**src/rtl/cksum_engine_if.sv**
```systemverilog
`default_nettype none
// ============================================================================
//  Module      : cksum_engine_if
//  Description : Byte-addressed memory port used by the checksum engine.
//                The engine is the master and issues accesses. The memory is
//                the slave and completes them with mem_ready_i.
//  Revision    : 1.0  initial release
// ============================================================================
interface cksum_engine_if #(
    parameter int ADDR_W = 32
);
    logic              mem_ce_o;
    logic              mem_we_o;
    logic [ADDR_W-1:0] mem_addr_o;
    logic [3:0]        mem_width_o;
    logic [31:0]       mem_data_o;
    logic [31:0]       mem_data_i;
    logic              mem_ready_i;

    modport master (
        output mem_ce_o, mem_we_o, mem_addr_o, mem_width_o, mem_data_o,
        input  mem_data_i, mem_ready_i
    );

    modport slave (
        input  mem_ce_o, mem_we_o, mem_addr_o, mem_width_o, mem_data_o,
        output mem_data_i, mem_ready_i
    );
endinterface
`default_nettype wire

```
**src/rtl/cksum_engine.sv**
```systemverilog
`default_nettype none
// ============================================================================
//  Module      : cksum_engine
//  Description : Internet (ones'-complement) checksum engine. The engine reads
//                a byte field from memory and accumulates it as 16-bit words,
//                then folds the sum. In GENERATE mode it stores the
//                complemented sum. In VERIFY mode it checks that the folded
//                sum is 16'hFFFF.
//  Revision    : 1.0  initial release
// ============================================================================
module cksum_engine #(
    parameter int ADDR_W     = 32,
    parameter int BEAT_BYTES = 4,
    parameter int ACC_W      = 32
) (
    input  wire logic              clk,
    input  wire logic              rst,
    input  wire logic              start_i,
    input  wire logic              mode_i,
    input  wire logic [ADDR_W-1:0] field_start_i,
    input  wire logic [15:0]       field_len_i,
    input  wire logic [ADDR_W-1:0] dst_field_start_i,
    input  wire logic [15:0]       seed_i,
    cksum_engine_if.master         mem,
    output logic                   busy_o,
    output logic                   done_o,
    output logic                   ok_o,
    output logic [15:0]            cksum_o
);

    // The first fold must be at least 17 bits wide so that the second fold
    // can always take a carry slice above bit 15.
    localparam int c_FOLD_W = ((ACC_W - 15) > 17) ? (ACC_W - 15) : 17;
    localparam logic [ADDR_W-1:0] c_ALIGN_MASK = ADDR_W'(BEAT_BYTES - 1);

    typedef enum logic [2:0] {
        ST_IDLE  = 3'd0,
        ST_CLEAR = 3'd1,
        ST_READ  = 3'd2,
        ST_FOLD  = 3'd3,
        ST_WRITE = 3'd4,
        ST_DONE  = 3'd5
    } state_t;

    state_t            r_state;
    state_t            w_next;
    logic              r_mode;
    logic [ADDR_W-1:0] r_addr;
    logic [ADDR_W-1:0] r_dst;
    logic [15:0]       r_remaining;
    logic [ACC_W-1:0]  r_acc;
    logic [15:0]       r_cksum;
    logic              r_ok;

    logic [3:0]        w_width;
    logic [16:0]       w_beat_sum;
    logic [c_FOLD_W-1:0] w_fold1;
    logic [16:0]       w_fold2;
    logic [15:0]       w_sum16;

    // Choose the read width: a full beat only when it is aligned and fits.
    always_comb begin
        if ((r_remaining >= 16'(BEAT_BYTES)) && ((r_addr & c_ALIGN_MASK) == '0))
            w_width = 4'(BEAT_BYTES);
        else if (r_remaining >= 16'd2)
            w_width = 4'd2;
        else
            w_width = 4'd1;
    end

    // Convert the returned read data into 16-bit word contributions.
    // A lone trailing byte is the high half of a zero-padded word.
    always_comb begin
        case (w_width)
            4'd4:    w_beat_sum = 17'(mem.mem_data_i[31:16]) + 17'(mem.mem_data_i[15:0]);
            4'd2:    w_beat_sum = 17'(mem.mem_data_i[15:0]);
            default: w_beat_sum = {1'b0, mem.mem_data_i[7:0], 8'h00};
        endcase
    end

    // Fold the accumulator to 16 bits with two end-around-carry folds.
    always_comb begin
        w_fold1 = c_FOLD_W'(r_acc[15:0]) + c_FOLD_W'(r_acc[ACC_W-1:16]);
        w_fold2 = 17'(w_fold1[15:0]) + 17'(w_fold1[c_FOLD_W-1:16]);
        w_sum16 = w_fold2[15:0];
    end

    // State register.
    always_ff @(posedge clk) begin
        if (rst)
            r_state <= ST_IDLE;
        else
            r_state <= w_next;
    end

    // Compute the next state. Unknown encodings fall back to IDLE.
    always_comb begin
        w_next = r_state;
        case (r_state)
            ST_IDLE:  if (start_i) w_next = mode_i ? ST_READ : ST_CLEAR;
            ST_CLEAR: if (mem.mem_ready_i) w_next = ST_READ;
            ST_READ:  if (r_remaining == 16'd0) w_next = ST_FOLD;
            ST_FOLD:  w_next = r_mode ? ST_DONE : ST_WRITE;
            ST_WRITE: if (mem.mem_ready_i) w_next = ST_DONE;
            ST_DONE:  if (!start_i) w_next = ST_IDLE;
            default:  w_next = ST_IDLE;
        endcase
    end

    // Latch the job on start, accumulate read beats, and fold the result.
    always_ff @(posedge clk) begin
        if (rst) begin
            r_mode      <= 1'b0;
            r_addr      <= '0;
            r_dst       <= '0;
            r_remaining <= '0;
            r_acc       <= '0;
            r_cksum     <= '0;
            r_ok        <= 1'b0;
        end else begin
            case (r_state)
                ST_IDLE: begin
                    if (start_i) begin
                        r_mode      <= mode_i;
                        r_addr      <= field_start_i;
                        r_dst       <= dst_field_start_i;
                        r_remaining <= field_len_i;
                        r_acc       <= ACC_W'(seed_i);
                        r_cksum     <= '0;
                        r_ok        <= 1'b0;
                    end
                end
                ST_READ: begin
                    if ((r_remaining != 16'd0) && mem.mem_ready_i) begin
                        r_acc       <= r_acc + ACC_W'(w_beat_sum);
                        r_addr      <= r_addr + ADDR_W'(w_width);
                        r_remaining <= r_remaining - 16'(w_width);
                    end
                end
                ST_FOLD: begin
                    r_cksum <= ~w_sum16;
                    r_ok    <= r_mode ? (w_sum16 == 16'hFFFF) : 1'b1;
                end
                default: ;
            endcase
        end
    end

    // Drive the memory port. The port is driven only from registered state,
    // so the request holds steady while the memory stalls.
    always_comb begin
        mem.mem_ce_o    = 1'b0;
        mem.mem_we_o    = 1'b0;
        mem.mem_addr_o  = '0;
        mem.mem_width_o = 4'd0;
        mem.mem_data_o  = 32'd0;
        case (r_state)
            ST_CLEAR: begin
                mem.mem_ce_o    = 1'b1;
                mem.mem_we_o    = 1'b1;
                mem.mem_addr_o  = r_dst;
                mem.mem_width_o = 4'd2;
            end
            ST_READ: begin
                if (r_remaining != 16'd0) begin
                    mem.mem_ce_o    = 1'b1;
                    mem.mem_addr_o  = r_addr;
                    mem.mem_width_o = w_width;
                end
            end
            ST_WRITE: begin
                mem.mem_ce_o    = 1'b1;
                mem.mem_we_o    = 1'b1;
                mem.mem_addr_o  = r_dst;
                mem.mem_width_o = 4'd2;
                mem.mem_data_o  = {16'h0000, r_cksum};
            end
            default: ;
        endcase
    end

    // Status outputs.
    always_comb begin
        busy_o  = (r_state != ST_IDLE) && (r_state != ST_DONE);
        done_o  = (r_state == ST_DONE);
        ok_o    = r_ok;
        cksum_o = r_cksum;
    end

endmodule
`default_nettype wire

```
**src/flat_wrapper.sv**
```systemverilog
// flat-port wrapper written by rule: the top's interface ports become plain ports
module cksum_engine_flat 
#(
    parameter int ADDR_W     = 32,
    parameter int BEAT_BYTES = 4,
    parameter int ACC_W      = 32
)
  (clk, rst, start_i, mode_i, field_start_i, field_len_i, dst_field_start_i, seed_i, busy_o, done_o, ok_o, cksum_o, mem_mem_ce_o, mem_mem_we_o, mem_mem_addr_o, mem_mem_width_o, mem_mem_data_o, mem_mem_data_i, mem_mem_ready_i);
  cksum_engine_if #(.ADDR_W(ADDR_W)) mem_i ();
  input  wire logic clk;
  input  wire logic rst;
  input  wire logic start_i;
  input  wire logic mode_i;
  input  wire logic [ADDR_W-1:0] field_start_i;
  input  wire logic [15:0] field_len_i;
  input  wire logic [ADDR_W-1:0] dst_field_start_i;
  input  wire logic [15:0] seed_i;
  output logic busy_o;
  output logic done_o;
  output logic ok_o;
  output logic [15:0] cksum_o;
  output wire logic [$bits(mem_i.mem_ce_o)-1:0] mem_mem_ce_o;
  output wire logic [$bits(mem_i.mem_we_o)-1:0] mem_mem_we_o;
  output wire logic [$bits(mem_i.mem_addr_o)-1:0] mem_mem_addr_o;
  output wire logic [$bits(mem_i.mem_width_o)-1:0] mem_mem_width_o;
  output wire logic [$bits(mem_i.mem_data_o)-1:0] mem_mem_data_o;
  input wire logic [$bits(mem_i.mem_data_i)-1:0] mem_mem_data_i;
  input wire logic [$bits(mem_i.mem_ready_i)-1:0] mem_mem_ready_i;
  assign mem_mem_ce_o = mem_i.mem_ce_o;
  assign mem_mem_we_o = mem_i.mem_we_o;
  assign mem_mem_addr_o = mem_i.mem_addr_o;
  assign mem_mem_width_o = mem_i.mem_width_o;
  assign mem_mem_data_o = mem_i.mem_data_o;
  assign mem_i.mem_data_i = mem_mem_data_i;
  assign mem_i.mem_ready_i = mem_mem_ready_i;
  cksum_engine #(.ADDR_W(ADDR_W), .BEAT_BYTES(BEAT_BYTES), .ACC_W(ACC_W)) u_core (.clk(clk), .rst(rst), .start_i(start_i), .mode_i(mode_i), .field_start_i(field_start_i), .field_len_i(field_len_i), .dst_field_start_i(dst_field_start_i), .seed_i(seed_i), .mem(mem_i), .busy_o(busy_o), .done_o(done_o), .ok_o(ok_o), .cksum_o(cksum_o));
endmodule
```
**config.mk**
```make
export PLATFORM = ihp-sg13g2
export DESIGN_NAME = cksum_engine_flat
export DESIGN_NICKNAME = d
export VERILOG_FILES = /design/src/rtl/cksum_engine_if.sv /design/src/rtl/cksum_engine.sv /design/src/flat_wrapper.sv
export SDC_FILE = /design/constraint.sdc
export NUM_CORES = 1
export LEC_CHECK = 0
export ABC_AREA = 1
export ABC_CLOCK_PERIOD_IN_PS = 6600
export BUFFER_PORTS_ARGS = -buffer_cell sg13g2_buf_2
export CAP_MARGIN = 10
export CORE_ASPECT_RATIO = 1.75
export CORE_MARGIN = 24
export CORE_UTILIZATION = 40
export DETAILED_ROUTE_END_ITERATION = 8
export PLACE_DENSITY = 0.73
export SYNTH_ARGS = -nofsm -noshare
export SYNTH_HDL_FRONTEND = slang
export SYNTH_SLANG_ARGS = --single-unit
```
**constraint.sdc**
```tcl
create_clock -name clk -period 6.6 [get_ports clk]
set_input_delay 0 -clock clk [delete_from_list [all_inputs] [get_ports clk]]
set_output_delay 0 -clock clk [all_outputs]
set_load 0.05 [all_outputs]
```
==> flow_summary.yaml, run 1 <==
route:
  wl_per_cell_um: 24.60
  drt_iter0_markers: 609
  metal3_length_um: 18550
  drt_pass1_iterations: 4
  num_vias: 10690
  ant_nets: 0
  viasPerCell: 5.601
  dr_wl_metal4_um: 2052
  finalWirelength_um: 46950
  drc_errors: 0
  wirelength_metal2_um: 26290
grt:
  grt_pass1_wl_um: 71350
  gr-total-overflow: 0
  grt.total_usage: 0.09390
  grt_pass1_vias: 10390
  grt_max_degree: 17
  antenna_found_initial: 0
yosys:
  synth_xor_area_frac: 0.03518
  ys.warnings.count: 1
  netlist.area_leader.share: 0.3760
  synth.most_common_cell: "nand2_1"
  synthSimpleGateAreaFrac: 0.2890
  synth_cells: 1403
  ys_ff_latch: 133
  synthTopCellsByArea: "dfrbpq_1 38%, nand2_1 11%, a21oi_1 7.9%, o21ai_1 6.6%, inv_1 5.7%"
  synth_ff_type: "dfrbpq_1"
  synth_mux_area_frac: 0
  synth-compound-area-share: 0.1976
  synth_comb_area_leader: "simple AND/OR/NAND/NOR gates"
  ys_seq_area_frac: 0.3760
  yosys.cell_types.count: 34
  synth.avg_cell_area_um2: 12.35
  synth.cell_area_mm2: 0.01733
  yosys.area.top_type: "dfrbpq_1"
  synthTopCellsByCount: "257 x nand2_1, 182 x inv_1, 151 x a21oi_1"
status:
  failed_checks: "fanout limit"
  status: "complete, but fails checks"
sta:
  slew_headroom: 0.7911
  fanout_violations: 1
  rsz0062_at_grt: "no"
  worstMarginPinSlew_ps: 523.8
  drv_slew: 0
  clock.fmax_mhz: 284.0
  period_needed_ps: 3522
  finalSetupViolCount: 0
  hold_viol: 0
  min_period_over_period: 0.5336
  tns_ps: 0
  skew_ps: 9.519
layout:
  layout-drive-gt1-share: 0.1646
  nets: 2038
  final_util: 0.5460
  design_area_mm2: 0.02333
  n_antenna_cell: 0
  fill_cells: 2471
  syn_to_final_growth_pct: 34.59
  multi_input_area_mm2: 0.009045
  seq_area_mm2: 0.006516
critical_path:
  criticalPathCategory: "register to register"
  path_max_fanout: 8
  r2r_cells: 31
  cp_slowest_cell: "nand4_1"
  cp-endpoint: "u_core.r_acc[31]"
  required_ps: 6840
  r2r-end: "u_core.r_acc[31]"
  startpoint: "u_core.r_remaining[6]"
  cp-start-kind: "register"
  arrival_ps: 3770
  endpoint_kind: "register"
  max_stage_delay_ps: 250
  r2r_slack_ps: 3080
  r2r-start: "u_core.r_remaining[6]"
power_and_ir_drop:
  clkPwrFrac: 0.259
  switching_share: 0.3560
  internal_power_w: 0.002555
  powerDensity_mw_per_mm2: 170.2
  pwr-share-seq: 0.361
  comb_power_share: 0.380
  switching_power_w: 0.001413
  ir_drop_uv: 4102
  p_leak_nw: 1349
floorplanning:
  start_util: 0.4057
  die_h_um: 323.4
  die_area_mm2: 0.06640
  coreArea_mm2: 0.04272
  dieWidth_um: 205.4
  io_pins: 222
  num_rows: 72
  tapCellCount: 0
min_path:
  hold_path_class: "input pin to register"
  worstHoldStart: "start_i"
place:
  dp_hpwl_um: 37260
  dpl_cell_area_mm2: 0.02016
  io_buffers: 204
  place.gp.congestion: 0.5404
cts:
  hold_buffers: 100
  cts_setup_buffers: 0
  clkLatencyLatePin_ps: 370
  cts-buffers-inserted: 49
  cts_tree: "built"
  cts.repair.resized: 0
  cts_sinks: 133
  clockBufferDepth: 3
  cts_htree_levels: 5
  clk_pin_slew_ps: 20
  clockRootBuffer: "buf_8"
job:
  drv_cap: 0
-- final cells by class --
cell class	instances	share of cell area
tie cells	150	0.04667
clock buffers	49	0.06448
clock inverters	5	0.001167
repair buffers	384	0.1742
inverters	194	0.04636
flip-flops and latches	133	0.2793
multi-input cells	993	0.3878
-- kinds of logic (layout without fill, tap and decap cells) --
| kind of cell | count (synthesis) | in the layout |
|---|---|---|
| AO/OA/AOI/OAI | 357 | 357 |
| flip-flops | 133 | 133 |
| XOR/XNOR | 42 | 42 |
| other | 2 | 150 |
| buffers and inverters | 275 | 632 |
| AND/OR/NAND/NOR | 594 | 594 |
-- layout by cell type (no fill, tap or decap) --
master	instances
nor2b_2	2
a21oi_1	151
nor4_1	3
nor2b_1	33
nand2_1	257
a21oi_2	3
inv_1	187
inv_4	1
a21o_1	6
buf_8	33
nand2b_1	32
buf_1	80
nand3b_1	10
o21ai_1	126
tiehi	133
nor3_2	9
and2_1	6
or2_1	5
nor2_1	73
dlygate4sd3_1	100
nand4_1	16
inv_2	11
nor2_2	5
buf_2	204
a221oi_1	6
xor2_1	18
nor3_1	20
and3_1	1
xnor2_1	24
nand3_1	92
dfrbpq_1	133
nand2_2	28
nand2b_2	2
a22oi_1	65
tielo	17
buf_16	16
-- worst min-delay path by stage --
stage	end	slack (ps)	cells past startpoint
finish	u_core.r_state[2]	50	7
floorplan	u_core.r_dst[0]	100	2
global route	u_core.r_state[2]	50	7
CTS	u_core.r_state[2]	30	7
global placement	u_core.r_dst[11]	160	3
detailed placement	u_core.r_dst[19]	170	3
-- flip-flops by register name (all words and copies together) (netlist names) --
| name | cells |
|---|---|
| u_core.r_addr | 32 |
| u_core.r_remaining | 16 |
| u_core.cksum_o | 16 |
| u_core.r_dst | 32 |
| u_core.r_acc | 32 |
| u_core.ok_o | 1 |
| u_core.r_state | 3 |
| u_core.r_mode | 1 |
-- worst max-delay path: cells and delay by family, from the launching register on --
| family | cells | cell delay [ps] |
|---|---|---|
| DFF | 1 | 200 |
| buffers and inverters | 3 | 350 |
| and+or+nand+nor | 24 | 2270 |
| AOI/OAI and AO/OA | 4 | 570 |
-- metal layers --
layer / GRT usage / up-vias / share of wire
Metal3: 0.1295 / 319 / 0.40
Metal5: 0 / - / 0.0012
Metal4: 0.003134 / 4 / 0.044
Metal2: 0.2576 / 4791 / 0.56
Metal1: - / 5572 / -
-- power by group through the flow --
stage / Sequential [W] / Clock, W / Combinational [W]
floorplan: 0.00143 / 0 / 0.00106
finish: 0.00143 / 0.00103 / 0.00151
detailed placement: 0.00144 / 0 / 0.00145
CTS: 0.00143 / 0.00104 / 0.00150
global placement: 0.00144 / 0 / 0.00142
global route: 0.00145 / 0.00108 / 0.00167
-- stage by stage --
stage | instances | setup slack, ps | total power, W | hold WS [ps]
after floorplan | 1551 | 3771 | 0.002490 | 99.50
after global placement | 1754 | 3206 | 0.002859 | 163.5
after detailed placement | 1754 | 3097 | 0.002890 | 167.1
after CTS | 1908 | 3095 | 0.003967 | 29.43
after global routing | 1908 | 2608 | 0.004195 | 49.45
final | 1908 | 3078 | 0.003970 | 51.99
Power figures use the tool's default switching activity.
==> inputs of run 2 (changes only) <==
--- a/config.mk
+++ b/config.mk
@@ -6,7 +6,7 @@
 export NUM_CORES = 1
 export LEC_CHECK = 0
 export ABC_AREA = 1
-export ABC_CLOCK_PERIOD_IN_PS = 6600
+export ABC_CLOCK_PERIOD_IN_PS = 3500
 export BUFFER_PORTS_ARGS = -buffer_cell sg13g2_buf_2
 export CAP_MARGIN = 10
 export CORE_ASPECT_RATIO = 1.75
==> constraint.sdc (replaced) <==
create_clock -name clk -period 3.5 [get_ports clk]
set_input_delay 0 -clock clk [delete_from_list [all_inputs] [get_ports clk]]
set_output_delay 0 -clock clk [all_outputs]
set_load 0.05 [all_outputs]
==> run 2 against run 1 <==
  * The run still ends with fanout limit unresolved
  * Design area grew 0.72%
  * Worst setup slack lost 2800 ps
  * Fmax grew 8.4%
  * Sequential power grew 90%
  * Critical path depth shrank 3
  * Global-route usage grew 0.23 points
  * Hold slack lost 2.3 ps
  * First-iteration DRC count grew 17%
  * Sequential cell count is the same
  * Count of clock-buffer cells in the layout is the same
  * Critical endpoint is now u_core.r_addr[27]
==> flow_summary.yaml, run 2 (synthesis gave the netlist of run 1 again) <==
grt:
  grt_pass1_wl_um: 72370
  grt_pass1_vias: 10540
  gr-total-overflow: 0
  grt_max_degree: 17
  antenna_found_initial: 0
  grt.total_usage: 0.09618
job:
  drv_cap: 0
sta:
  skew_ps: 8.770
  tns_ps: 0
  period_needed_ps: 3248
  worstMarginPinSlew_ps: 466.1
  finalSetupViolCount: 0
  drv_slew: 0
  clock.fmax_mhz: 307.9
  fanout_violations: 1
  hold_viol: 0
  min_period_over_period: 0.9279
  slew_headroom: 0.8141
critical_path:
  endpoint_kind: "register"
  path_max_fanout: 5
  cp-start-kind: "register"
  required_ps: 3750
  cp_slowest_cell: "dfrbpq_1"
  max_stage_delay_ps: 200
  criticalPathCategory: "register to register"
  arrival_ps: 3490
  crit_top_cell: "nand2_2"
floorplanning:
  coreArea_mm2: 0.04272
  dieWidth_um: 205.4
  io_pins: 222
  tapCellCount: 0
  start_util: 0.4057
  die_area_mm2: 0.06640
  num_rows: 72
  die_h_um: 323.4
place:
  dpl_cell_area_mm2: 0.02017
  dp_hpwl_um: 37500
  place.gp.congestion: 0.5370
  placed_cells: 1755
  io_buffers: 204
route:
  ant_nets: 0
  wl_per_cell_um: 24.92
  top_layer_used: "Metal4"
  drc_errors: 0
  dr_wl_metal4_um: 2978
  viasPerCell: 5.641
  metal3_length_um: 18450
  num_vias: 10860
  finalWirelength_um: 48000
  wirelength_metal2_um: 26560
  drt_iter0_markers: 710
  drt_pass1_iterations: 5
layout:
  reg_top3: "u_core.r_acc: 32 flops, u_core.r_addr: 32 flops, u_core.r_dst: 32 flops"
  syn_to_final_growth_pct: 35.56
  n_antenna_cell: 0
  layout-drive-gt1-share: 0.1682
  design_area_mm2: 0.02349
  layout_commonest_cell: "nand2_1"
  final_util: 0.5500
  layout_common_cells: "256 x nand2_1, 211 x buf_2, 187 x inv_1"
  stdcell_count: 1926
  nets: 2056
power_and_ir_drop:
  p_leak_nw: 1343
  powerDensity_mw_per_mm2: 320.6
  p_total_w: 0.007532
  ir_drop_uv: 4795
status:
  failed_checks: "fanout limit"
  status: "complete, but fails checks"
cts:
  cts_htree_levels: 5
  cts-buffers-inserted: 49
  clockRootBuffer: "buf_8"
  cts_sinks: 133
  clkLatencyLatePin_ps: 380
  clk_pin_slew_ps: 20
  cts_tree: "built"
  clockBufferDepth: 3
min_path:
  hold_path_class: "input pin to register"
-- run 2: cell count changes in the layout (fill, tap and decap cells not counted) --
| cell | delta |
|---|---|
| nor3_2 | +1 |
| nand2_1 | -1 |
| dlygate4sd3_1 | +1 |
| nand2_2 | +1 |
| nor3_1 | -1 |
| buf_1 | +10 |
| a21oi_2 | +1 |
| a21oi_1 | -1 |
| buf_2 | +7 |
-- run 2: final timing paths --
path,start,endpoint,slack [ps],depth (start not counted)
setup / recovery,u_core.r_remaining[6],u_core.r_addr[27],250,28
hold / removal,start_i,u_core.r_state[2],50,7
setup reg to reg,u_core.r_remaining[6],u_core.r_addr[27],250,28
hold reg to reg,u_core.ok_o,u_core.ok_o,310,2
-- run 2: per-stage QoR --
stage	worst slack, ps	hold slack [ps]
after floorplan	670.7	99.50
after global placement	256.1	163.7
after detailed placement	199.9	167.7
after CTS	183.4	10.31
after global routing	-27.10	77.47
final	252.2	49.66
-- run 2: timing repair --
action	4_1_cts	5_1_grt
setup buffers	0	16
endpoints found under the hold margin	107	0
hold buffers	101	0
endpoints found under the setup margin	0	24
resized for setup	0	4
-- run 2: cell type report --
class | count | area, um^2
fillers | 2449 | 19220
clock inverters | 5 | 27.22
tie cells | 150 | 1089
multi-input cells | 993 | 9061
inverters | 194 | 1081
clock buffers | 49 | 1504
repair buffers | 402 | 4217
flip-flops and latches | 133 | 6516
-- run 2: power by group --
group | internal, W | switching, W
Combinational | 0.000946 | 0.00193
Clock | 0.00136 | 0.000594
Sequential | 0.00253 | 0.000181
-- run 2: critical path: cells and delay by family, from the launching register on --
kind                      cells  cell delay (ps)
and+or+nand+nor              17             1900
xor gates and xnor gates      1              130
DFF                           1              200
AOI/OAI and AO/OA             4              330
buffers and inverters         6              550
-- run 2: layer usage --
metal   GRT usage  up-vias
Metal3     0.1296      382
Metal4   0.006535        0
Metal5          0        -
Metal1          -     5617
Metal2     0.2645     4865
==> inputs of run 3 (changes only) <==
--- a/config.mk
+++ b/config.mk
@@ -12,8 +12,8 @@
 export CORE_ASPECT_RATIO = 1.75
 export CORE_MARGIN = 24
 export CORE_UTILIZATION = 40
+export CTS_CLUSTER_SIZE = 4
 export DETAILED_ROUTE_END_ITERATION = 8
-export PLACE_DENSITY = 0.73
 export SYNTH_ARGS = -nofsm -noshare
 export SYNTH_HDL_FRONTEND = slang
 export SYNTH_SLANG_ARGS = --single-unit
==> run 3 against run 2 <==
  * The run still ends with fanout limit unresolved
  * First-iteration DRC count is 11% lower
  * Critical path depth is 1 higher
  * Non-clock buffer count rose by 2
  * Highest routed layer unchanged
  * Design area hardly changed
  * Worst setup slack better by 60 ps
  * Sequential power barely moved
==> flow_summary.yaml, run 3 (synthesis gave the netlist of run 1 again) <==
cts:
  clkLatencyLatePin_ps: 370
  clk_pin_slew_ps: 20
  clockRootBuffer: "buf_8"
  cts_tree: "built"
  cts_htree_levels: 5
  clockBufferDepth: 3
  cts_sinks: 133
  cts-buffers-inserted: 49
floorplanning:
  io_pins: 222
  die_h_um: 323.4
  tapCellCount: 0
  dieWidth_um: 205.4
  num_rows: 72
  start_util: 0.4057
  coreArea_mm2: 0.04272
  die_area_mm2: 0.06640
critical_path:
  startpoint: "u_core.r_remaining[6]"
  cp-start-kind: "register"
  crit_top_cell: "nand2_2"
  arrival_ps: 3430
  endpoint_kind: "register"
  criticalPathCategory: "register to register"
  required_ps: 3740
  path_max_fanout: 7
  cp_slowest_cell: "dfrbpq_1"
  max_stage_delay_ps: 200
  r2r-start: "u_core.r_remaining[6]"
place:
  dp_hpwl_um: 37760
  place.gp.congestion: 0.5396
  placed_cells: 1755
  dpl_cell_area_mm2: 0.02017
  io_buffers: 204
sta:
  slew_headroom: 0.8257
  finalSetupViolCount: 0
  worstMarginPinSlew_ps: 437.1
  fanout_violations: 1
  tns_ps: 0
  skew_ps: 10.56
  clock.fmax_mhz: 313.7
  min_period_over_period: 0.9109
  drv_slew: 0
  period_needed_ps: 3188
  hold_viol: 0
route:
  metal3_length_um: 18210
  finalWirelength_um: 47270
  drt_iter0_markers: 632
  ant_nets: 0
  drt_pass1_iterations: 4
  wl_per_cell_um: 24.52
  drc_errors: 0
  dr_wl_metal4_um: 1903
  num_vias: 10710
  viasPerCell: 5.555
  wirelength_metal2_um: 27160
status:
  failed_checks: "fanout limit"
  status: "complete, but fails checks"
layout:
  reg_top3: "u_core.r_acc: 32 flops, u_core.r_addr: 32 flops, u_core.r_dst: 32 flops"
  layout_common_cells: "257 x nand2_1, 207 x buf_2, 187 x inv_1"
  n_antenna_cell: 0
  layout_commonest_cell: "nand2_1"
  syn_to_final_growth_pct: 35.58
  layout-drive-gt1-share: 0.1655
  stdcell_count: 1928
  nets: 2058
  design_area_mm2: 0.02350
grt:
  grt_pass1_vias: 10430
  grt_pass1_wl_um: 72010
  grt.total_usage: 0.09503
  gr-total-overflow: 0
  grt_max_degree: 17
  antenna_found_initial: 0
power_and_ir_drop:
  ir_drop_uv: 7969
  p_leak_nw: 1335
  powerDensity_mw_per_mm2: 319.9
job:
  drv_cap: 0
min_path:
  hold_path_class: "input pin to register"
  worstHoldStart: "start_i"
## run 3: final timing paths
check	slack (ps)	cells past startpoint	end
worst max-delay path	310	29	u_core.r_acc[29]
worst min-delay path	80	5	u_core.r_addr[23]
worst max register to register	310	29	u_core.r_acc[29]
worst min register to register	290	2	u_core.r_dst[30]
## run 3: cell type report
cell class | count | area [um^2]
clock buffer | 49 | 1504
clock inverter | 5 | 27.22
fill | 2495 | 19220
inverter | 194 | 1081
multi-input combinational | 993 | 9050
sequential | 133 | 6516
tie | 150 | 1089
timing repair buffer | 404 | 4231
## run 3: layer usage
layer	GRT usage	share of wire	up-vias
Metal1	-	-	5615
Metal3	0.1279	0.39	297
Metal2	0.2677	0.57	4799
Metal5	0	0	-
Metal4	0.0002667	0.040	0
## run 3: what timing repair did
item / CTS / global route
hold endpoints to repair: 106 / 0
setup endpoints to repair: 0 / 19
setup buffers: 0 / 18
hold buffers: 101 / 0
gates resized for setup: 0 / 3
## run 3: where the power goes
part / internal (W) / switching [W] / total [W]
Clock: 0.00136 / 0.000578 / 0.00194
Combinational: 0.000967 / 0.00191 / 0.00288
Sequential: 0.00253 / 0.000176 / 0.00270
Total: 0.00485 / 0.00267 / 0.00752
## run 3: through the flow
step | power (W) | setup WS (ps) | hold WS (ps) | utilization
global placement | 0.005412 | 276.8 | 163.6 | 0.4721
global route | 0.007958 | -37.52 | 73.09 | 0.5501
detailed placement | 0.005456 | 187.9 | 165.8 | 0.4721
CTS | 0.007489 | 174.7 | 34.39 | 0.5466
floorplan | 0.004694 | 670.7 | 99.50 | -
finish | 0.007517 | 311.9 | 79.45 | 0.5501
## run 3: critical path: cells and delay by family, from the launching register on
family,cells,cell delay (ps)
simple gates,23,2160
compound gates,3,350
flops,1,200
xor+xnor,1,200
buf+inv,2,160
